--- src/rtl/sqrt_recon_pkg.sv ---
// Shared ALU definitions for the square-root pair: FSM state codes and the
// default operand widths used by both the sqrt unit and sqrt_recon.
package sqrt_recon_pkg;

   localparam logic [1:0] IDLE = 2'd0;
   localparam logic [1:0] CALC = 2'd1;
   localparam logic [1:0] DONE = 2'd2;

   localparam int INLEN = 32;
   localparam int QLEN  = INLEN / 2;
   localparam int RLEN  = INLEN / 2 + 1;

   // Bit count of the CALC counter; it must be able to hold qLen itself.
   function automatic int cnt_width(input int q_len);
      return $clog2(q_len) + 1;
   endfunction

endpackage

--- src/rtl/sqrt_recon_if.sv ---
// Request/result bundle for sqrt_recon.
// Handshake: the master raises start with q_in/r_in valid while busy is low;
// the slave captures them on that edge, holds busy until its one-cycle done
// pulse ends, and keeps out/rem_err stable from done until the next done.
interface sqrt_recon_if #(
   parameter int inLen = sqrt_recon_pkg::INLEN,
   parameter int qLen  = inLen / 2,
   parameter int rLen  = inLen / 2 + 1
);

   logic             start;
   logic [qLen-1:0]  q_in;
   logic [rLen-1:0]  r_in;
   logic [inLen-1:0] out;
   logic             rem_err;
   logic             busy;
   logic             done;

   modport master (
      output start, q_in, r_in,
      input  out, rem_err, busy, done
   );

   modport slave (
      input  start, q_in, r_in,
      output out, rem_err, busy, done
   );

endinterface

--- src/rtl/sqrt_recon_step.sv ---
// One CALC step of the shift-add squarer: adds the partial product(s) of q
// selected by the current bit index. Two bits per step when
// SQRT_RECON_RADIX4_EN is defined, one bit otherwise.
module sqrt_recon_step #(
   parameter int inLen = 32,
   parameter int qLen  = inLen / 2,
   parameter int CW    = 5
) (
   input  logic [inLen-1:0] acc_in,
   input  logic [qLen-1:0]  q_in,
   input  logic [CW-1:0]    idx,
   output logic [inLen-1:0] acc_out
);

   logic [inLen-1:0] q_ext;
   logic             bit0;
   logic [inLen-1:0] pp0;

   assign q_ext = inLen'(q_in);
   assign bit0  = |(q_ext & (inLen'(1) << idx));
   assign pp0   = bit0 ? (q_ext << idx) : '0;

`ifdef SQRT_RECON_RADIX4_EN
   logic [CW-1:0]    idx1;
   logic             bit1;
   logic [inLen-1:0] pp1;

   assign idx1    = idx + CW'(1);
   assign bit1    = |(q_ext & (inLen'(1) << idx1));
   assign pp1     = bit1 ? (q_ext << idx1) : '0;
   assign acc_out = acc_in + pp0 + pp1;
`else
   assign acc_out = acc_in + pp0;
`endif

endmodule

--- src/rtl/sqrt_recon.sv ---
// Reconstructs a radicand from a root/remainder pair: out = q*q + r, and flags
// remainders above 2q. Optional macro: SQRT_RECON_RADIX4_EN (two q bits/cycle).
module sqrt_recon
   import sqrt_recon_pkg::*;
#(
   parameter int inLen = INLEN,
   parameter int qLen  = inLen / 2,
   parameter int rLen  = inLen / 2 + 1
) (
   input  logic             clk,
   input  logic             reset,
   sqrt_recon_if.slave      bus,
   output logic [1:0]       dbg_state
);

   localparam int CW = cnt_width(qLen);

`ifdef SQRT_RECON_RADIX4_EN
   localparam logic [CW-1:0] STEP = CW'(2);
   localparam logic [CW-1:0] LAST = CW'(qLen - 2);
`else
   localparam logic [CW-1:0] STEP = CW'(1);
   localparam logic [CW-1:0] LAST = CW'(qLen - 1);
`endif

   logic [1:0]       state_q,   state_d;
   logic [CW-1:0]    cnt_q,     cnt_d;
   logic [inLen-1:0] acc_q,     acc_d;
   logic [qLen-1:0]  q_reg_q,   q_reg_d;
   logic [rLen-1:0]  r_reg_q,   r_reg_d;
   logic [inLen-1:0] out_q,     out_d;
   logic             rem_err_q, rem_err_d;
   logic             busy_q,    busy_d;
   logic             done_q,    done_d;

   logic [inLen-1:0] acc_step;
   logic [rLen:0]    r_wide;
   logic [rLen:0]    q_twice;

   sqrt_recon_step #(
      .inLen (inLen),
      .qLen  (qLen),
      .CW    (CW)
   ) u_step (
      .acc_in  (acc_q),
      .q_in    (q_reg_q),
      .idx     (cnt_q),
      .acc_out (acc_step)
   );

   // One extra bit on both sides so 2q cannot wrap in the compare.
   assign r_wide  = (rLen + 1)'(r_reg_q);
   assign q_twice = (rLen + 1)'(q_reg_q) << 1;

   always_comb begin
      state_d   = state_q;
      cnt_d     = cnt_q;
      acc_d     = acc_q;
      q_reg_d   = q_reg_q;
      r_reg_d   = r_reg_q;
      out_d     = out_q;
      rem_err_d = rem_err_q;
      busy_d    = busy_q;
      done_d    = 1'b0;

      // busy stays up through the done cycle, which also blocks a start there.
      if (done_q) begin
         busy_d = 1'b0;
      end

      case (state_q)
         IDLE: begin
            if (bus.start && !busy_q) begin
               q_reg_d = bus.q_in;
               r_reg_d = bus.r_in;
               acc_d   = inLen'(bus.r_in);
               cnt_d   = '0;
               busy_d  = 1'b1;
               state_d = CALC;
            end
         end
         CALC: begin
            acc_d = acc_step;
            cnt_d = cnt_q + STEP;
            if (cnt_q == LAST) begin
               state_d = DONE;
            end
         end
         DONE: begin
            out_d     = acc_q;
            rem_err_d = (r_wide > q_twice);
            done_d    = 1'b1;
            state_d   = IDLE;
         end
         default: begin
            state_d = IDLE;
         end
      endcase
   end

   always_ff @(posedge clk) begin
      if (reset) begin
         state_q   <= IDLE;
         cnt_q     <= '0;
         acc_q     <= '0;
         q_reg_q   <= '0;
         r_reg_q   <= '0;
         out_q     <= '0;
         rem_err_q <= 1'b0;
         busy_q    <= 1'b0;
         done_q    <= 1'b0;
      end else begin
         state_q   <= state_d;
         cnt_q     <= cnt_d;
         acc_q     <= acc_d;
         q_reg_q   <= q_reg_d;
         r_reg_q   <= r_reg_d;
         out_q     <= out_d;
         rem_err_q <= rem_err_d;
         busy_q    <= busy_d;
         done_q    <= done_d;
      end
   end

   assign bus.out     = out_q;
   assign bus.rem_err = rem_err_q;
   assign bus.busy    = busy_q;
   assign bus.done    = done_q;
   assign dbg_state   = state_q;

endmodule

--- src/flat_wrapper.sv ---
// flat-port wrapper written by rule: the top's interface ports become plain ports
module sqrt_recon_flat import sqrt_recon_pkg::*;
#(
   parameter int inLen = INLEN,
   parameter int qLen  = inLen / 2,
   parameter int rLen  = inLen / 2 + 1
)
  (clk, reset, dbg_state, bus_start, bus_q_in, bus_r_in, bus_out, bus_rem_err, bus_busy, bus_done);
  sqrt_recon_if #(.inLen(inLen), .qLen(qLen), .rLen(rLen)) bus_i ();
  input  logic clk;
  input  logic reset;
  output logic [1:0] dbg_state;
  input wire logic [$bits(bus_i.start)-1:0] bus_start;
  input wire logic [$bits(bus_i.q_in)-1:0] bus_q_in;
  input wire logic [$bits(bus_i.r_in)-1:0] bus_r_in;
  output wire logic [$bits(bus_i.out)-1:0] bus_out;
  output wire logic [$bits(bus_i.rem_err)-1:0] bus_rem_err;
  output wire logic [$bits(bus_i.busy)-1:0] bus_busy;
  output wire logic [$bits(bus_i.done)-1:0] bus_done;
  assign bus_i.start = bus_start;
  assign bus_i.q_in = bus_q_in;
  assign bus_i.r_in = bus_r_in;
  assign bus_out = bus_i.out;
  assign bus_rem_err = bus_i.rem_err;
  assign bus_busy = bus_i.busy;
  assign bus_done = bus_i.done;
  sqrt_recon #(.inLen(inLen), .qLen(qLen), .rLen(rLen)) u_core (.clk(clk), .reset(reset), .bus(bus_i), .dbg_state(dbg_state));
endmodule
--- config.mk ---
export PLATFORM = ihp-sg13g2
export DESIGN_NAME = sqrt_recon_flat
export DESIGN_NICKNAME = d
export VERILOG_FILES = /design/src/rtl/sqrt_recon_pkg.sv /design/src/rtl/sqrt_recon_if.sv /design/src/rtl/sqrt_recon_step.sv /design/src/rtl/sqrt_recon.sv /design/src/flat_wrapper.sv
export SDC_FILE = /design/constraint.sdc
export NUM_CORES = 1
export LEC_CHECK = 0
export BUFFER_PORTS_ARGS = -buffer_cell sg13g2_buf_1
export CAP_MARGIN = 20
export CORE_MARGIN = 30
export CORE_UTILIZATION = 50
export CTS_CLUSTER_DIAMETER = 40
export CTS_CLUSTER_SIZE = 5
export DETAILED_ROUTE_END_ITERATION = 8
export MAX_ROUTING_LAYER = Metal4
export PLACE_DENSITY = 0.66
export SETUP_SLACK_MARGIN = 0.2
export SYNTH_ARGS = -nofsm -noshare
export SYNTH_HDL_FRONTEND = slang
export SYNTH_SLANG_ARGS = --single-unit
--- constraint.sdc ---
create_clock -name clk -period 3.2 [get_ports clk]
set_input_delay 0 -clock clk [delete_from_list [all_inputs] [get_ports clk]]
set_output_delay 0 -clock clk [all_outputs]
set_load 0.02 [all_outputs]
--- ihp-sg13g2_excerpts/config.mk ---
# From ihp-sg13g2/config.mk (excerpt)
# The design's config.mk overrides what is set with ?=.
export DONT_USE_CELLS += \
sg13g2_lgcp_1 \
sg13g2_sighold \
sg13g2_slgcp_1 \
sg13g2_dfrbp_2
export IO_PLACER_V ?= Metal2
export IO_PLACER_H ?= Metal3
export MIN_ROUTING_LAYER    ?= Metal2
export MAX_ROUTING_LAYER    ?= Metal5
--- ihp-sg13g2_excerpts/tech.lef ---
# From ihp-sg13g2/lef/sg13g2_tech.lef (excerpt)
LAYER Metal1
  TYPE ROUTING ;
  DIRECTION HORIZONTAL ;
  PITCH 0.42 ;
  WIDTH 0.16 ;
END Metal1
LAYER Metal2
  TYPE ROUTING ;
  DIRECTION VERTICAL ;
  PITCH 0.48 ;
  WIDTH 0.20 ;
END Metal2
LAYER Metal3
  TYPE ROUTING ;
  DIRECTION HORIZONTAL ;
  PITCH 0.42 ;
  WIDTH 0.20 ;
END Metal3
LAYER Metal4
  TYPE ROUTING ;
  DIRECTION VERTICAL ;
  PITCH 0.48 ;
  WIDTH 0.20 ;
END Metal4
LAYER Metal5
  TYPE ROUTING ;
  DIRECTION HORIZONTAL ;
  PITCH 0.42 ;
  WIDTH 0.20 ;
END Metal5
# From ihp-sg13g2/lef/sg13g2_stdcell.lef (excerpt)
SITE CoreSite
  CLASS CORE ;
  SIZE 0.48 BY 3.78 ;
END CoreSite
--- ihp-sg13g2_excerpts/setRC.tcl ---
# From ihp-sg13g2/setRC.tcl (excerpt)
# kohm/um and pF/um, for estimates until the routed wires are extracted.
set_layer_rc -layer Metal2 -resistance 2.53519E-03 -capacitance 1.69121E-04
set_layer_rc -layer Metal3 -resistance 1.54329E-03 -capacitance 1.82832E-04
set_layer_rc -layer Metal4 -resistance 6.31424E-04 -capacitance 1.66454E-04
set_layer_rc -layer Metal5 -resistance 6.84051E-04 -capacitance 8.57431E-05
set_wire_rc -signal -resistance 2.07259E-03 -capacitance 1.73072E-04
set_wire_rc -clock -resistance 2.48603E-03 -capacitance 1.44812E-04
--- ihp-sg13g2_excerpts/cells.lib ---
/* Excerpt of the cell library that the flow read, with its values unchanged. It holds, for a
   selection of cell families, the type with the most instances after synthesis of run 1. It also
   covers part of the worst setup path after layout of run 1. Delay tables are given for some arcs
   of that path. Of an arc's conditions, only those that set its delay on the path are kept.
   Everything else is left out. */
/* ihp-sg13g2/lib/sg13g2_stdcell_typ_1p20V_25C.lib */
library (sg13g2_stdcell_typ_1p20V_25C) {
  delay_model : table_lookup;
  capacitive_load_unit (1,pf);
  leakage_power_unit : "1pW";
  time_unit : "1ns";
  voltage_unit : "1V";
  input_threshold_pct_fall : 50;
  input_threshold_pct_rise : 50;
  nom_temperature : 25;
  nom_voltage : 1.2;
  output_threshold_pct_fall : 50;
  output_threshold_pct_rise : 50;
  slew_lower_threshold_pct_fall : 20;
  slew_lower_threshold_pct_rise : 20;
  slew_upper_threshold_pct_fall : 80;
  slew_upper_threshold_pct_rise : 80;
  operating_conditions (sg13g2_stdcell_typ_1p20V_25C) {
    process : 1;
    temperature : 25;
    voltage : 1.2;
  }
  lu_table_template (TIMING_DELAY_7x7ds1) {
    variable_1 : input_net_transition;
    variable_2 : total_output_net_capacitance;
  }
  cell (sg13g2_a21oi_1) {
    area : 9.072;
    cell_leakage_power : 114.477;
    pin (Y) {
      direction : "output";
      function : "!((A1*A2)+B1)";
    }
    pin (A1) {
      direction : "input";
      capacitance : 0.00301392;
      rise_capacitance : 0.00298592;
      fall_capacitance : 0.00304192;
    }
    pin (A2) {
      direction : "input";
      capacitance : 0.00304949;
      rise_capacitance : 0.00309582;
      fall_capacitance : 0.00300316;
    }
    pin (B1) {
      direction : "input";
      capacitance : 0.00287829;
      rise_capacitance : 0.0029488;
      fall_capacitance : 0.00280779;
    }
  }
  cell (sg13g2_buf_2) {
    area : 9.072;
    pin (X) {
      direction : "output";
      function : "A";
      timing () {
        related_pin : "A";
        timing_sense : positive_unate;
        timing_type : combinational;
        cell_rise (TIMING_DELAY_7x7ds1) {
          index_1 ("0.0186, 0.0966, 0.174, 0.3294, 0.6408, 1.263, 2.5074");
          index_2 ("0.001, 0.0468, 0.078, 0.1296, 0.216, 0.36, 0.6");
          values ( \
            "0.0560683, 0.126202, 0.169967, 0.241918, 0.362315, 0.562233, 0.895548", \
            "0.0935084, 0.164723, 0.20844, 0.280341, 0.400506, 0.601202, 0.934418", \
            "0.117733, 0.190429, 0.234213, 0.306203, 0.42641, 0.626761, 0.960431", \
            "0.152792, 0.229717, 0.272788, 0.344359, 0.46425, 0.664215, 0.997503", \
            "0.200937, 0.287749, 0.330368, 0.401223, 0.520785, 0.719891, 1.05289", \
            "0.26609, 0.368462, 0.411913, 0.48229, 0.601108, 0.800279, 1.13212", \
            "0.354724, 0.48041, 0.528316, 0.600564, 0.719995, 0.917843, 1.24889" \
          );
        }
      }
    }
    pin (A) {
      direction : "input";
      capacitance : 0.00261926;
      rise_capacitance : 0.002663;
      fall_capacitance : 0.00257552;
    }
  }
  cell (sg13g2_dfrbpq_1) {
    area : 48.9888;
    cell_leakage_power : 510.516;
    pin (Q) {
      direction : "output";
      function : "IQ";
    }
    pin (CLK) {
      direction : "input";
      capacitance : 0.00276968;
      rise_capacitance : 0.00296935;
      fall_capacitance : 0.00253673;
    }
    pin (D) {
      direction : "input";
      capacitance : 0.00141962;
      rise_capacitance : 0.00140953;
      fall_capacitance : 0.00142972;
    }
    pin (RESET_B) {
      direction : "input";
      capacitance : 0.00508666;
      rise_capacitance : 0.00509659;
      fall_capacitance : 0.00507838;
    }
    ff (IQ,IQN) {
      clear : "RESET_B'";
      clocked_on : "CLK";
      next_state : "D";
    }
  }
  cell (sg13g2_dfrbpq_2) {
    area : 50.8032;
    pin (Q) {
      direction : "output";
      function : "IQ";
      timing () {
        related_pin : "CLK";
        timing_sense : non_unate;
        timing_type : rising_edge;
        cell_rise (TIMING_DELAY_7x7ds1) {
          index_1 ("0.0186, 0.0966, 0.174, 0.3294, 0.6408, 1.263, 2.5074");
          index_2 ("0.001, 0.0468, 0.078, 0.1296, 0.216, 0.36, 0.6");
          values ( \
            "0.167479, 0.239245, 0.282804, 0.354412, 0.474129, 0.673521, 1.006", \
            "0.205028, 0.276785, 0.320311, 0.392013, 0.511729, 0.711206, 1.04357", \
            "0.230715, 0.302456, 0.345941, 0.417511, 0.537241, 0.736556, 1.0695", \
            "0.269105, 0.340814, 0.384362, 0.455974, 0.575667, 0.774967, 1.10725", \
            "0.3243, 0.396061, 0.439583, 0.511148, 0.630938, 0.830225, 1.16242", \
            "0.400433, 0.47233, 0.515871, 0.587529, 0.707205, 0.906748, 1.23883", \
            "0.502744, 0.575123, 0.618683, 0.690349, 0.810033, 1.00941, 1.34157" \
          );
        }
      }
    }
    pin (CLK) {
      direction : "input";
      capacitance : 0.00277906;
      rise_capacitance : 0.00297907;
      fall_capacitance : 0.00254571;
    }
    pin (D) {
      direction : "input";
      capacitance : 0.00142328;
      rise_capacitance : 0.00141333;
      fall_capacitance : 0.00143324;
    }
    pin (RESET_B) {
      direction : "input";
      capacitance : 0.00513072;
      rise_capacitance : 0.00514108;
      fall_capacitance : 0.00512209;
    }
    ff (IQ,IQN) {
      clear : "RESET_B'";
      clocked_on : "CLK";
      next_state : "D";
    }
  }
  cell (sg13g2_nand2_1) {
    area : 7.2576;
    cell_leakage_power : 81.2456;
    pin (Y) {
      direction : "output";
      function : "!(A*B)";
    }
    pin (A) {
      direction : "input";
      capacitance : 0.00288593;
      rise_capacitance : 0.00292764;
      fall_capacitance : 0.00284422;
    }
    pin (B) {
      direction : "input";
      capacitance : 0.00297812;
      rise_capacitance : 0.00309603;
      fall_capacitance : 0.0028602;
    }
  }
  cell (sg13g2_nor2_1) {
    area : 7.2576;
    cell_leakage_power : 82.9235;
    pin (Y) {
      direction : "output";
      function : "!(A+B)";
    }
    pin (A) {
      direction : "input";
      capacitance : 0.00304068;
      rise_capacitance : 0.00301218;
      fall_capacitance : 0.00306918;
    }
    pin (B) {
      direction : "input";
      capacitance : 0.00291906;
      rise_capacitance : 0.00299277;
      fall_capacitance : 0.00284534;
    }
  }
  cell (sg13g2_o21ai_1) {
    area : 9.072;
    cell_leakage_power : 126.64;
    pin (Y) {
      direction : "output";
      function : "!((A1+A2)*B1)";
      timing () {
        related_pin : "B1";
        timing_sense : negative_unate;
        timing_type : combinational;
        when : "(!A1 * A2)";
        cell_rise (TIMING_DELAY_7x7ds1) {
          index_1 ("0.0186, 0.0966, 0.174, 0.3294, 0.6408, 1.263, 2.5074");
          index_2 ("0.001, 0.0234, 0.039, 0.0648, 0.108, 0.18, 0.3");
          values ( \
            "0.0262113, 0.103863, 0.156151, 0.242507, 0.386914, 0.627693, 1.0289", \
            "0.049992, 0.147256, 0.200681, 0.287231, 0.43188, 0.672791, 1.0747", \
            "0.0625123, 0.18345, 0.241251, 0.329751, 0.474512, 0.715363, 1.11694", \
            "0.0802571, 0.241576, 0.311932, 0.411152, 0.56194, 0.803997, 1.20556", \
            "0.103777, 0.328262, 0.421662, 0.547293, 0.722422, 0.979961, 1.38616", \
            "0.13537, 0.446501, 0.576663, 0.744918, 0.972709, 1.28196, 1.72688", \
            "0.176977, 0.604649, 0.788552, 1.02673, 1.33513, 1.7471, 2.29607" \
          );
        }
      }
    }
    pin (A1) {
      direction : "input";
      capacitance : 0.00337155;
      rise_capacitance : 0.00346418;
      fall_capacitance : 0.00327892;
    }
    pin (A2) {
      direction : "input";
      capacitance : 0.0033406;
      rise_capacitance : 0.00352754;
      fall_capacitance : 0.00315366;
    }
    pin (B1) {
      direction : "input";
      capacitance : 0.00320963;
      rise_capacitance : 0.00329962;
      fall_capacitance : 0.00311964;
    }
  }
}
---- Cells and area after synthesis of run 1, for the excerpt's cell types ----
cells by type
  cell                           number  total area (um^2)
  nand2_1                        207     1502.3
  a21oi_1                        125     1134.0
  dfrbpq_1                       107     5241.8
  o21ai_1                        73      662.3
  nor2_1                         73      529.8
  buf_2                          16      145.2
  types not in the excerpt (34)  474     5744.7
  total                          1075    14960.1

---- Cell delays on the worst setup path of the routed design of run 1 ----
With extracted wires. A load is pins plus wire; the timer also models wire resistance, so a delay can differ from the table's value at that load.
start of the path
  path type ............................... register -> register
  clock arrival at the launching flip-flop .. 0.3003 ns
arc by arc
  cell               timing arc  transitions   input wire delay (ns)  input slew (ns)  fanout  load capacitance (pF)  arc delay (ns)
  dfrbpq_2           CLK to Q    rise to rise  0.0000                 0.0295           6       0.0391                 0.2322
  buf_8              A to X      rise to rise  0.0002                 0.0893           5       0.0282                 0.1009
  mux2_1             S to X      rise to fall  0.0000                 0.0299           1       0.0039                 0.1519
  a221oi_1           A1 to Y     fall to rise  0.0000                 0.0384           1       0.0076                 0.1735
  o21ai_1            A1 to Y     rise to fall  0.0001                 0.1639           2       0.0156                 0.1622
  and3_2             C to X      fall to fall  0.0004                 0.1198           2       0.0144                 0.1518
  o21ai_1            B1 to Y     fall to rise  0.0001                 0.0395           1       0.0072                 0.0554
  xnor2_1            B to Y      rise to rise  0.0001                 0.1097           3       0.0126                 0.1524
  buf_1              A to X      rise to rise  0.0001                 0.1372           1       0.0045                 0.1043
  buf_1              A to X      rise to rise  0.0000                 0.0324           1       0.0034                 0.0627
  buf_1              A to X      rise to rise  0.0000                 0.0244           1       0.0076                 0.0714
  buf_1              A to X      rise to rise  0.0001                 0.0396           1       0.0055                 0.0718
  [... 14 more ...]  n/a         n/a           n/a                    n/a              n/a     n/a                    n/a
  buf_2              A to X      rise to rise  0.0001                 0.0264           1       0.0079                 0.0703
  buf_1              A to X      rise to rise  0.0001                 0.0277           1       0.0031                 0.0598
  buf_1              A to X      rise to rise  0.0000                 0.0230           1       0.0050                 0.0632
  buf_2              A to X      rise to rise  0.0000                 0.0297           1       0.0077                 0.0717
  buf_1              A to X      rise to rise  0.0001                 0.0276           1       0.0054                 0.0663
  buf_1              A to X      rise to rise  0.0000                 0.0313           1       0.0076                 0.0744
  buf_1              A to X      rise to rise  0.0001                 0.0400           1       0.0074                 0.0775
  buf_1              A to X      rise to rise  0.0001                 0.0394           1       0.0060                 0.0732
  buf_1              A to X      rise to rise  0.0001                 0.0341           1       0.0079                 0.0765
  xnor2_1            A to Y      rise to rise  0.0001                 0.0412           1       0.0047                 0.0931
  nand2_1            B to Y      rise to fall  0.0000                 0.0763           1       0.0044                 0.0690
  a21oi_1            A1 to Y     fall to rise  0.0000                 0.0588           1       0.0021                 0.0669
at the end point
  data arrival time ....................... 3.6182 ns
  data required time ...................... 3.3730 ns
  setup slack ............................. -0.2452 ns

==> metrics, run 1 <==
Clock Sinks=107; Seq/Total Area, Yosys=35.0%; Metal3 wire len=16.2 mm; WL/cell=24.4 um; GRT overflow=0; final setup vio count=1; GRT Total Usage=11.5%; Final Power=0.00350 W; CP max stage delay=0.23 ns; aggregate negative setup slack=-0.245 ns; ANT cells=0; CTS buffer count=17; routed wire length=34.4 mm; # IOs=73; CP Max Fanout=6; RSZ-0062 raised after global routing=true; number of global-route vias before repair=8314; WS Path Type=reg2reg; Critical Path AT=3.62 ns; max-fanout violation count=1; minimum clock period=3.45 ns; Metal2 WL=16.9 mm; share of post-route cells with drive strength above 1=7.32%; CTS clk-pin slew, worst paths=0.03 ns; drt pass-1 iters=4; Worst Setup Start Kind=flip-flop; Final Skew=0.00352 ns; Final Net Count=1441; Setup WS post-layout=-0.245 ns; Fin Hold WS=0.0535 ns; maximum number of pins on one net before global-route repair=17; Initial DRC Count=443; post-DR vias/cell=5.95; Starting Density=51.0%; status=complete, but fails checks; flops & latches, synth=107; Worst R2R End=u_core.acc_q[9]; DP Wirelength=27.0 mm; Worst Hold Class=in2reg; clock latency at the later pin of the worst-skew pair=0.30 ns; crit end category=flip-flop; core area=29300 um2; Yosys top cell area share=35.0%; Core Util, Final=62.6%; die extent in y=233 um; Place WS=-0.0570 ns; DRC=0; Primary FF master, synth=dfrbpq_1; Netlist cell types=40; synthesized cell area=15000 um2; n_taps=0; H-tree levels=4; Hold Path Sink=u_core.acc_q[16]; total via count in the routed design=8378; first-pass GRT wire length=52.9 mm; Synth area leader=dfrbpq_1; YS warnings=1; top sig layer=Metal4; worst path required time=3.37 ns; ranking of synthesized cells by area=dfrbpq_1 (35%), nand2_1 (10%), a21oi_1 (7.6%), mux2_1 (4.7%), o21ai_1 (4.4%); measured slew at the worst slew-check pin=0.714 ns; maximum VDD drop=0.00651 V; most common cell in the netlist=nand2_1; Post-Synthesis Cells=1075; Cell Rows=45; CP dominant cell by count=buf_2; Final Max Tran Viols=0; leakage=773 nW; Critical Path Slowest Stage Cell=dfrbpq_2; Final Hold Fails=0; Hold Crit Start=reset; synth cell count leaders=nand2_1 (207), a21oi_1 (125), dfrbpq_1 (107); Final ANT Viol Nets=0; CTS tree=done; fin crit share=108%; Area growth, synth to finish=22.6%; Max-Cap Viols=0; Fmax achieved=0.290 GHz; port bufs=72; failing checks=fanout limit, setup timing; RR Startpoint=u_core.cnt_q[1]; Avg Cell Area, Syn=13.9 um2; Reg2Reg Depth=37; Hold Crit Depth=3; initial antenna violation count=0; fillcell total=1601; Die X=233 um; GP Congestion=0.645; Metal4 WL=1.37 mm; buffer depth of the longest clock path=2; root buffer cell=buf_8; Die ar.=54300 um2; PwrDens=191 nW/um2; r2r setup slk=-0.25 ns; Worst slew margin=71.5%
[where the power goes]
group / switching, W / internal (W) / total, W
clock network: 0.000393 / 0.000754 / 0.00115
registers: 0.0000395 / 0.00187 / 0.00191
logic: 0.000242 / 0.000204 / 0.000446
total: 0.000675 / 0.00283 / 0.00350
[worst max path at each step]
stage	start	endpoint	slack (ns)	cells after the start
floorplan	u_core.cnt_q[1]	u_core.acc_q[31]	0.30	24
global placement	u_core.cnt_q[0]	u_core.acc_q[31]	0.06	20
detailed placement	u_core.cnt_q[0]	u_core.acc_q[31]	-0.06	20
CTS	u_core.cnt_q[1]	u_core.acc_q[31]	0.15	21
global route	u_core.cnt_q[1]	u_core.acc_q[9]	-0.35	37
finish	u_core.cnt_q[1]	u_core.acc_q[9]	-0.25	37
[what timing repair did]
action,CTS,global route
hold buffers,34,0
gates cloned,0,0
endpoints found under the setup margin,9,13
gates resized for setup,34,32
endpoints found under the hold margin,48,0
setup buffers,49,18
pin swaps,26,21
[critical path: cells and delay by family (launching register included)]
family	cells	cell delay, ns
DFF	1	0.23
buffers and inverters	28	2.00
xor gates and xnor gates	2	0.24
AOI/OAI and AO/OA	4	0.46
and+or+nand+nor	2	0.22
muxes	1	0.15
[metrics by stage]
step | instances | cell area, um2
2_1_floorplan | 1181 | 15700
3_3_place_gp | 1285 | 16300
3_5_place_dp | 1285 | 16300
4_1_cts | 1390 | 18100
5_1_grt | 1408 | 18300
6_report | 1408 | 18300
[cell usage in the layout (no fill, tap or decap), types with 13 or more instances in the layout]
| cell | synthesis | routed |
|---|---|---|
| a21o_1 | 16 | 16 |
| a21oi_1 | 125 | 118 |
| a221oi_1 | 14 | 14 |
| a22oi_1 | 39 | 39 |
| and2_1 | 20 | 20 |
| buf_1 | 72 | 224 |
| buf_16 | 3 | 16 |
| buf_2 | 16 | 38 |
| dfrbpq_1 | 107 | 102 |
| dlygate4sd3_1 | 0 | 34 |
| inv_1 | 34 | 38 |
| mux2_1 | 39 | 37 |
| mux4_1 | 15 | 15 |
| nand2_1 | 207 | 204 |
| nand2b_1 | 21 | 21 |
| nand3_1 | 26 | 26 |
| nand4_1 | 17 | 17 |
| nor2_1 | 73 | 70 |
| nor2b_1 | 26 | 26 |
| nor3_1 | 18 | 17 |
| o21ai_1 | 73 | 73 |
| tiehi | 1 | 107 |
| xnor2_1 | 38 | 38 |
| xor2_1 | 13 | 13 |
[final cells by class]
type / instances / area [um2] / share of cell area, %
clock buffer: 17 / 749 / 4.09
clock inverter: 5 / 27.2 / 0.148
inverter: 35 / 194 / 1.06
multi-input combinational: 828 / 8570 / 46.7
sequential: 107 / 5250 / 28.6
tie: 107 / 777 / 4.23
timing repair buffer: 309 / 2780 / 15.1
[sequential cells by signal, indices dropped and copies added, names as in the netlist]
name                count
u_core.acc_q           32
u_core.bus.out         32
u_core.r_reg_q         17
u_core.q_reg_q         16
u_core.cnt_q            5
u_core.dbg_state        2
u_core.bus.busy         1
u_core.bus.done         1
u_core.bus.rem_err      1
[logic make-up (layout without fill, tap and decap cells)]
family	count (synthesis)	in the layout	synth area share [%]
compound gates	270	270	17.8
mux	54	54	8.55
simple gates	453	453	25.3
flops	107	107	35.0
other cells	1	107	0.0485
buf+inv	139	366	8.22
xor+xnor	51	51	4.95
[routing by layer]
metal   vias up  GRT usage (%)
Metal1     4338              -
Metal2     3812           19.4
Metal3      228           14.2
Metal4        0          0.144
Metal5        -              -
Note: power is estimated with default switching activity, not from simulation.
==> run 2, diff against run 1 <==
--- a/config.mk
+++ b/config.mk
@@ -5,6 +5,7 @@
 export SDC_FILE = /design/constraint.sdc
 export NUM_CORES = 1
 export LEC_CHECK = 0
+export ABC_AREA = 1
 export BUFFER_PORTS_ARGS = -buffer_cell sg13g2_buf_1
 export CAP_MARGIN = 20
 export CORE_MARGIN = 30
@@ -12,8 +13,9 @@
 export CTS_CLUSTER_DIAMETER = 40
 export CTS_CLUSTER_SIZE = 5
 export DETAILED_ROUTE_END_ITERATION = 8
+export HOLD_SLACK_MARGIN = 0.05
 export MAX_ROUTING_LAYER = Metal4
-export PLACE_DENSITY = 0.66
+export PLACE_DENSITY = 0.67
 export SETUP_SLACK_MARGIN = 0.2
 export SYNTH_ARGS = -nofsm -noshare
 export SYNTH_HDL_FRONTEND = slang
==> run 2 against run 1 <==
The run still ends with fanout limit, setup timing unresolved. Count of clock-buffer cells in the layout is the same. Global-route usage grew 2.5 points. Die area shrank 11%. Via count grew 7.8%. Worst hold slack gained 0.21 ns. Sequential cell count is the same. Synthesized area shrank 15%. Critical path type unchanged. Critical endpoint is now u_core.acc_q[3].
==> metrics, run 2 <==
Starting Density=50.5% (-0.58 points); CTS tree=done; synth cell count leaders=nand2_1 (150), a21oi_1 (143), o21ai_1 (141); Hold Crit Start=bus_q_in[8]; core area=25300 um2 (-14%); GP Congestion=0.633 (-1.7%); most common cell in the netlist=nand2_1; Setup WS post-layout=-0.544 ns (-0.299 ns); Die X=220 um (-5.7%); final setup vio count=20 (+19); initial antenna violation count=0 (unchanged); routed wire length=38.6 mm (+12%); commonest non-fill, non-tap cell in the layout=buf_1; Worst slew margin=86.2% (+15 points); H-tree levels=4 (unchanged); port bufs=72 (unchanged); worst path required time=3.36 ns (about the same); Primary FF master, synth=dfrbpq_1; max-fanout violation count=1 (unchanged); PwrDens=199 nW/um2 (+4.3%); r2r setup slk=-0.54 ns (-0.30 ns); total via count in the routed design=9034 (+7.8%); Clock Sinks=107 (unchanged); GRT Total Usage=14.0% (+2.5 points); number of global-route vias before repair=8522 (+2.5%); DRC=0 (unchanged); Critical Path AT=3.90 ns (+0.28 ns); Final Max Tran Viols=0 (unchanged); Worst Setup Start Kind=flip-flop; Final Net Count=1541 (+6.9%); Area growth, synth to finish=39.8%; buffer depth of the longest clock path=2 (unchanged); Fin Hold WS=0.262 ns (+0.209 ns); RR Startpoint=u_core.cnt_q[0]; clock latency at the later pin of the worst-skew pair=0.31 ns (about the same); synthesized cell area=12800 um2 (-15%); measured slew at the worst slew-check pin=0.347 ns (-0.366 ns); Seq/Total Area, Yosys=41.1% (+6.0 points); DP Wirelength=24.3 mm (-9.8%); RSZ-0062 raised after global routing=true; Critical Path Slowest Stage Cell=dfrbpq_2; flops & latches, synth=107 (unchanged); Initial DRC Count=871 (+97%); Avg Cell Area, Syn=12.8 um2 (-7.8%); Worst R2R End=u_core.acc_q[3]; Post-Synthesis Cells=995 (-7.4%); critical path startpoint=u_core.cnt_q[0]; most frequent cells in the layout=buf_1 (340), o21ai_1 (141), a21oi_1 (134); CP endpoint=u_core.acc_q[3]; leakage=580 nW (-25%); CP dominant cell by count=buf_1; Reg2Reg Depth=42 (+14%); drt pass-1 iters=5 (+1); root buffer cell=buf_8; minimum clock period=3.74 ns (+0.299 ns); crit end category=flip-flop; Final ANT Viol Nets=0 (unchanged); fin crit share=117% (+9.4 points); ANT cells=0 (unchanged); Cell Rows=42 (-6.7%); post-DR vias/cell=5.99 (+0.68%); GRT overflow=0 (unchanged); maximum number of pins on one net before global-route repair=17 (unchanged); Final Skew=0.00583 ns (+0.00231 ns); maximum VDD drop=0.00418 V (-36%); Die ar.=48300 um2 (-11%); Final Hold Fails=0 (unchanged); Yosys top cell area share=41.1% (+6.0 points); n_taps=0 (unchanged); die extent in y=220 um (-5.7%); YS warnings=1 (unchanged); first-pass GRT wire length=55.8 mm (+5.5%); status=complete, but fails checks; CTS buffer count=17 (unchanged); Fmax achieved=0.267 GHz (-8.0%); CTS clk-pin slew, worst paths=0.03 ns (about the same); Netlist cell types=35 (-13%); WL/cell=25.6 um (+4.8%); Max-Cap Viols=0 (unchanged); ranking of synthesized cells by area=dfrbpq_1 (41%), a21oi_1 (10%), o21ai_1 (10%), nand2_1 (8.5%), nor2_1 (5.1%); Synth area leader=dfrbpq_1; # IOs=73 (unchanged); Worst Hold Class=in2reg; CP max stage delay=0.20 ns (-0.03 ns); failing checks=fanout limit, setup timing; CP Max Fanout=7 (+1); Core Util, Final=70.6% (+8.0 points); share of post-route cells with drive strength above 1=10.9% (+3.6 points); WS Path Type=reg2reg
-- run 2: worst max-delay path, delay by kind of cell (launching register included) --
kind	cells	cell delay, ns
compound gates	4	0.43
buf+inv	30	2.34
flops	1	0.20
simple gates	8	0.61
-- run 2: how the worst min path moves through the flow --
stage | to | slack (ns) | cells past startpoint
after floorplan | u_core.r_reg_q[12] | 0.10 | 2
after global placement | u_core.q_reg_q[11] | 0.20 | 3
after detailed placement | u_core.r_reg_q[12] | 0.21 | 3
after CTS | u_core.q_reg_q[10] | 0.23 | 4
after global routing | u_core.q_reg_q[0] | 0.26 | 4
final | u_core.q_reg_q[8] | 0.26 | 4
-- run 2: cell type report --
class                           instances  area [um2]
Tie cell                              107         777
Clock buffer                           17         749
Timing Repair Buffer                  437        3830
Multi-Input combinational cell        727        6610
Fill cell                            1226        7450
Sequential cell                       107        5250
Inverter                              108         613
Clock inverter                          5        27.2
-- run 2: power by group --
part	internal, W	switching (W)
Clock	0.000754	0.000419
Combinational	0.000169	0.000300
Sequential	0.00188	0.0000312
Total	0.00281	0.000750
-- run 2: metal layers --
metal / GRT usage, % / up-vias / wire (um)
Metal3: 15.2 / 736 / 16100
Metal1: - / 4308 / -
Metal5: - / - / 0
Metal2: 24.6 / 3990 / 17200
Metal4: 1.96 / 0 / 5330
-- run 2: stage by stage --
stage               setup WS (ns)  std cells  TNS (ns)  cell area (um2)  total power [W]
floorplan                   0.200       1101         0            13500          0.00217
global placement          -0.0109       1221   -0.0109            14400          0.00230
detailed placement        -0.0631       1221   -0.0965            14400          0.00230
CTS                        0.0823       1482         0            17300          0.00351
global route               -0.628       1508     -8.61            17900          0.00366
finish                     -0.544       1508     -5.45            17900          0.00356
-- run 2: kinds of logic after synthesis --
family / share of synthesized area (%)
other cells: 0.0568
flops: 41.1
buf+inv: 8.23
xor+xnor: 1.14
mux: 0.568
simple gates: 25.5
compound gates: 23.4
-- run 2: repair_timing --
| item | 4_1_cts | 5_1_grt |
|---|---|---|
| pin swaps | 5 | 17 |
| setup buffers | 204 | 26 |
| hold buffers | 35 | 0 |
| endpoints found under the hold margin | 53 | 0 |
| gates resized for setup | 27 | 81 |
| setup endpoints to repair | 7 | 24 |
==> run 3, diff against run 2 <==
--- a/config.mk
+++ b/config.mk
@@ -8,14 +8,16 @@
 export ABC_AREA = 1
 export BUFFER_PORTS_ARGS = -buffer_cell sg13g2_buf_1
 export CAP_MARGIN = 20
+export CELL_PAD_IN_SITES_DETAIL_PLACEMENT = 1
+export CELL_PAD_IN_SITES_GLOBAL_PLACEMENT = 1
 export CORE_MARGIN = 30
-export CORE_UTILIZATION = 50
+export CORE_UTILIZATION = 46
 export CTS_CLUSTER_DIAMETER = 40
 export CTS_CLUSTER_SIZE = 5
 export DETAILED_ROUTE_END_ITERATION = 8
 export HOLD_SLACK_MARGIN = 0.05
 export MAX_ROUTING_LAYER = Metal4
-export PLACE_DENSITY = 0.67
+export PLACE_DENSITY = 0.79
 export SETUP_SLACK_MARGIN = 0.2
 export SYNTH_ARGS = -nofsm -noshare
 export SYNTH_HDL_FRONTEND = slang
==> run 3 against run 2 <==
The flow still finishes with violations (fanout limit, setup timing). Sequential cell count unchanged. Combinational power up 4.5%. Non-clock buffer count is 76 lower. Worst hold slack improved by 0.0091 ns.
==> metrics, run 3 (synthesized netlist as in run 2, its figures left out) <==
minimum clock period=3.67 ns (-0.0715 ns); Buf/Inv on CP=27 (-10%); WL/cell=28.8 um (+12%); max-fanout violation count=1 (unchanged); number of global-route vias before repair=8365 (-1.8%); Die X=227 um (+3.1%); commonest non-fill, non-tap cell in the layout=buf_1; Hold Path Sink=u_core.q_reg_q[11]; family with the most delay on the worst path=buffers and inverters; switching pwr=0.000769 W (+2.5%); Area growth, synth to finish=33.8%; Clock power frac=32.8% (-0.2 points); crit end category=flip-flop; buffer depth of the longest clock path=2 (unchanged); CP Max Fanout=7 (unchanged); Max-Cap Viols=0 (unchanged); Clock Sinks=107 (unchanged); clock latency at the later pin of the worst-skew pair=0.31 ns (about the same); r2r setup slk=-0.47 ns (+0.07 ns); leakage=577 nW (-0.46%); Int Pwr=0.00281 W (about the same); H-tree levels=4 (unchanged); Reg2Reg Depth=39 (-7.1%); Critical Path AT=3.86 ns (-0.04 ns); Final Net Count=1465 (-4.9%); Final Max Tran Viols=0 (unchanged); Metal4 WL=3.41 mm (-36%); DRC=0 (unchanged); Worst Setup Start Kind=flip-flop; GRT Total Usage=13.9% (-0.15 points); Sw Share=21.5% (+0.40 points); status=complete, but fails checks; share of post-route cells with drive strength above 1=9.01% (-1.9 points); total via count in the routed design=8684 (-3.9%); final setup vio count=13 (-35%); routed wire length=41.2 mm (+6.8%); Worst slew margin=82.8% (-3.4 points); Fmax achieved=0.272 GHz (+1.9%); RSZ-0062 raised after global routing=true; CP dominant cell by count=buf_1; # IOs=73 (unchanged); port bufs=72 (unchanged); Starting Density=46.2% (-4.2 points); share of total power in combinational logic=13.7% (+0.5 points); first-pass GRT wire length=58.9 mm (+5.6%); drt pass-1 iters=5 (unchanged); CTS buffer count=17 (unchanged); CTS clk-pin slew, worst paths=0.03 ns (about the same); CP max stage delay=0.24 ns (+0.04 ns); Hold Crit Start=bus_q_in[11]; DP Wirelength=27.6 mm (+13%); Seq pwr share=53.5% (-0.3 points); post-DR vias/cell=6.06 (+1.2%); most frequent cells in the layout=buf_1 (300), o21ai_1 (141), a21oi_1 (135); Worst Hold Class=in2reg; measured slew at the worst slew-check pin=0.431 ns (+0.0841 ns); die extent in y=227 um (+3.1%); Final ANT Viol Nets=0 (unchanged); fin crit share=115% (-2.2 points); Cell Rows=44 (+4.8%); core area=27600 um2 (+9.2%); PwrDens=209 nW/um2 (+5.1%); RR Startpoint=u_core.cnt_q[2]; Final Skew=0.00898 ns (+0.00315 ns); failing checks=fanout limit, setup timing; Metal2 WL=21.2 mm (+24%); WS Path Type=reg2reg; Final Hold Fails=0 (unchanged); worst path required time=3.38 ns (+0.02 ns); aggregate negative setup slack=-4.28 ns (+1.18 ns); initial antenna violation count=0 (unchanged); Place WS=-0.104 ns (-0.0404 ns); GRT overflow=0 (unchanged); maximum number of pins on one net before global-route repair=17 (unchanged); maximum VDD drop=0.00357 V (-15%); Worst R2R End=u_core.acc_q[4]; Hold Crit Depth=4 (unchanged); Metal3 wire len=16.6 mm (+3.1%); fillcell total=2073 (+69%); n_taps=0 (unchanged); Critical Path Slowest Stage Cell=dfrbpq_1; Die ar.=51300 um2 (+6.3%); GP Congestion=0.618 (-2.4%); Initial DRC Count=628 (-28%); CTS tree=done; Setup WS post-layout=-0.473 ns (+0.0715 ns); ANT cells=0 (unchanged); root buffer cell=buf_8
-- run 3: cell count changes in the layout (fill, tap and decap cells not counted), sizes merged --
cell,before,now
buf,419,342
dlygate4sd3,35,36
-- run 3: metrics by stage --
step | instance area, um2 | utilization, % | power, W | hold WS (ns) | instances
finish | 17100 | 61.9 | 0.00358 | 0.271 | 1432
global route | 17100 | 61.9 | 0.00369 | 0.257 | 1432
CTS | 16600 | 60.3 | 0.00352 | 0.233 | 1394
detailed placement | 14500 | 52.3 | 0.00232 | 0.211 | 1235
global placement | 14500 | 52.3 | 0.00231 | 0.205 | 1235
floorplan | 13500 | - | 0.00217 | 0.103 | 1101
-- run 3: worst max path at each step --
stage                          startpoint                to  depth (start not counted)
final                     u_core.cnt_q[2]   u_core.acc_q[4]                         39
after global placement    u_core.cnt_q[0]  u_core.acc_q[31]                         44
after detailed placement  u_core.cnt_q[0]  u_core.acc_q[31]                         45
after CTS                 u_core.cnt_q[0]  u_core.acc_q[30]                         44
after global routing      u_core.cnt_q[0]  u_core.acc_q[30]                         43
after floorplan           u_core.cnt_q[0]  u_core.acc_q[31]                         45
-- run 3: per-layer routing --
metal / up-vias / GRT usage (%) / part of all wire [%]
Metal1: 4157 / - / -
Metal2: 4097 / 25.8 / 52
Metal3: 430 / 14.7 / 40
Metal4: 0 / 0.846 / 8.3
Metal5: - / - / 0
-- run 3: worst min-delay path: stages --
cell and delay [ns]:
dlygate4sd3_1 0.34, buf_1 0.07, o21ai_1 0.06, a21oi_1 0.04
-- run 3: repair_timing --
item | 4_1_cts | 5_1_grt
hold buffers | 36 | 0
setup endpoints to repair | 8 | 17
endpoints found under the hold margin | 52 | 0
gates resized for setup | 19 | 47
pin swaps | 13 | 21
setup buffers | 101 | 38
-- run 3: layout make-up --
class | count | area, um2 | area share (%)
flip-flops and latches | 107 | 5250 | 30.7
repair buffers | 361 | 3060 | 17.9
clock inverters | 5 | 27.2 | 0.159
inverters | 108 | 613 | 3.59
multi-input cells | 727 | 6620 | 38.7
tie cells | 107 | 777 | 4.54
clock buffers | 17 | 749 | 4.39
-- run 3: power groups by stage --
stage,clock [W],combinational [W],sequential (W)
2_1_floorplan,0,0.000257,0.00192
3_3_place_gp,0,0.000381,0.00193
3_5_place_dp,0,0.000389,0.00193
4_1_cts,0.00118,0.000431,0.00191
5_1_grt,0.00124,0.000536,0.00192
6_report,0.00117,0.000490,0.00191
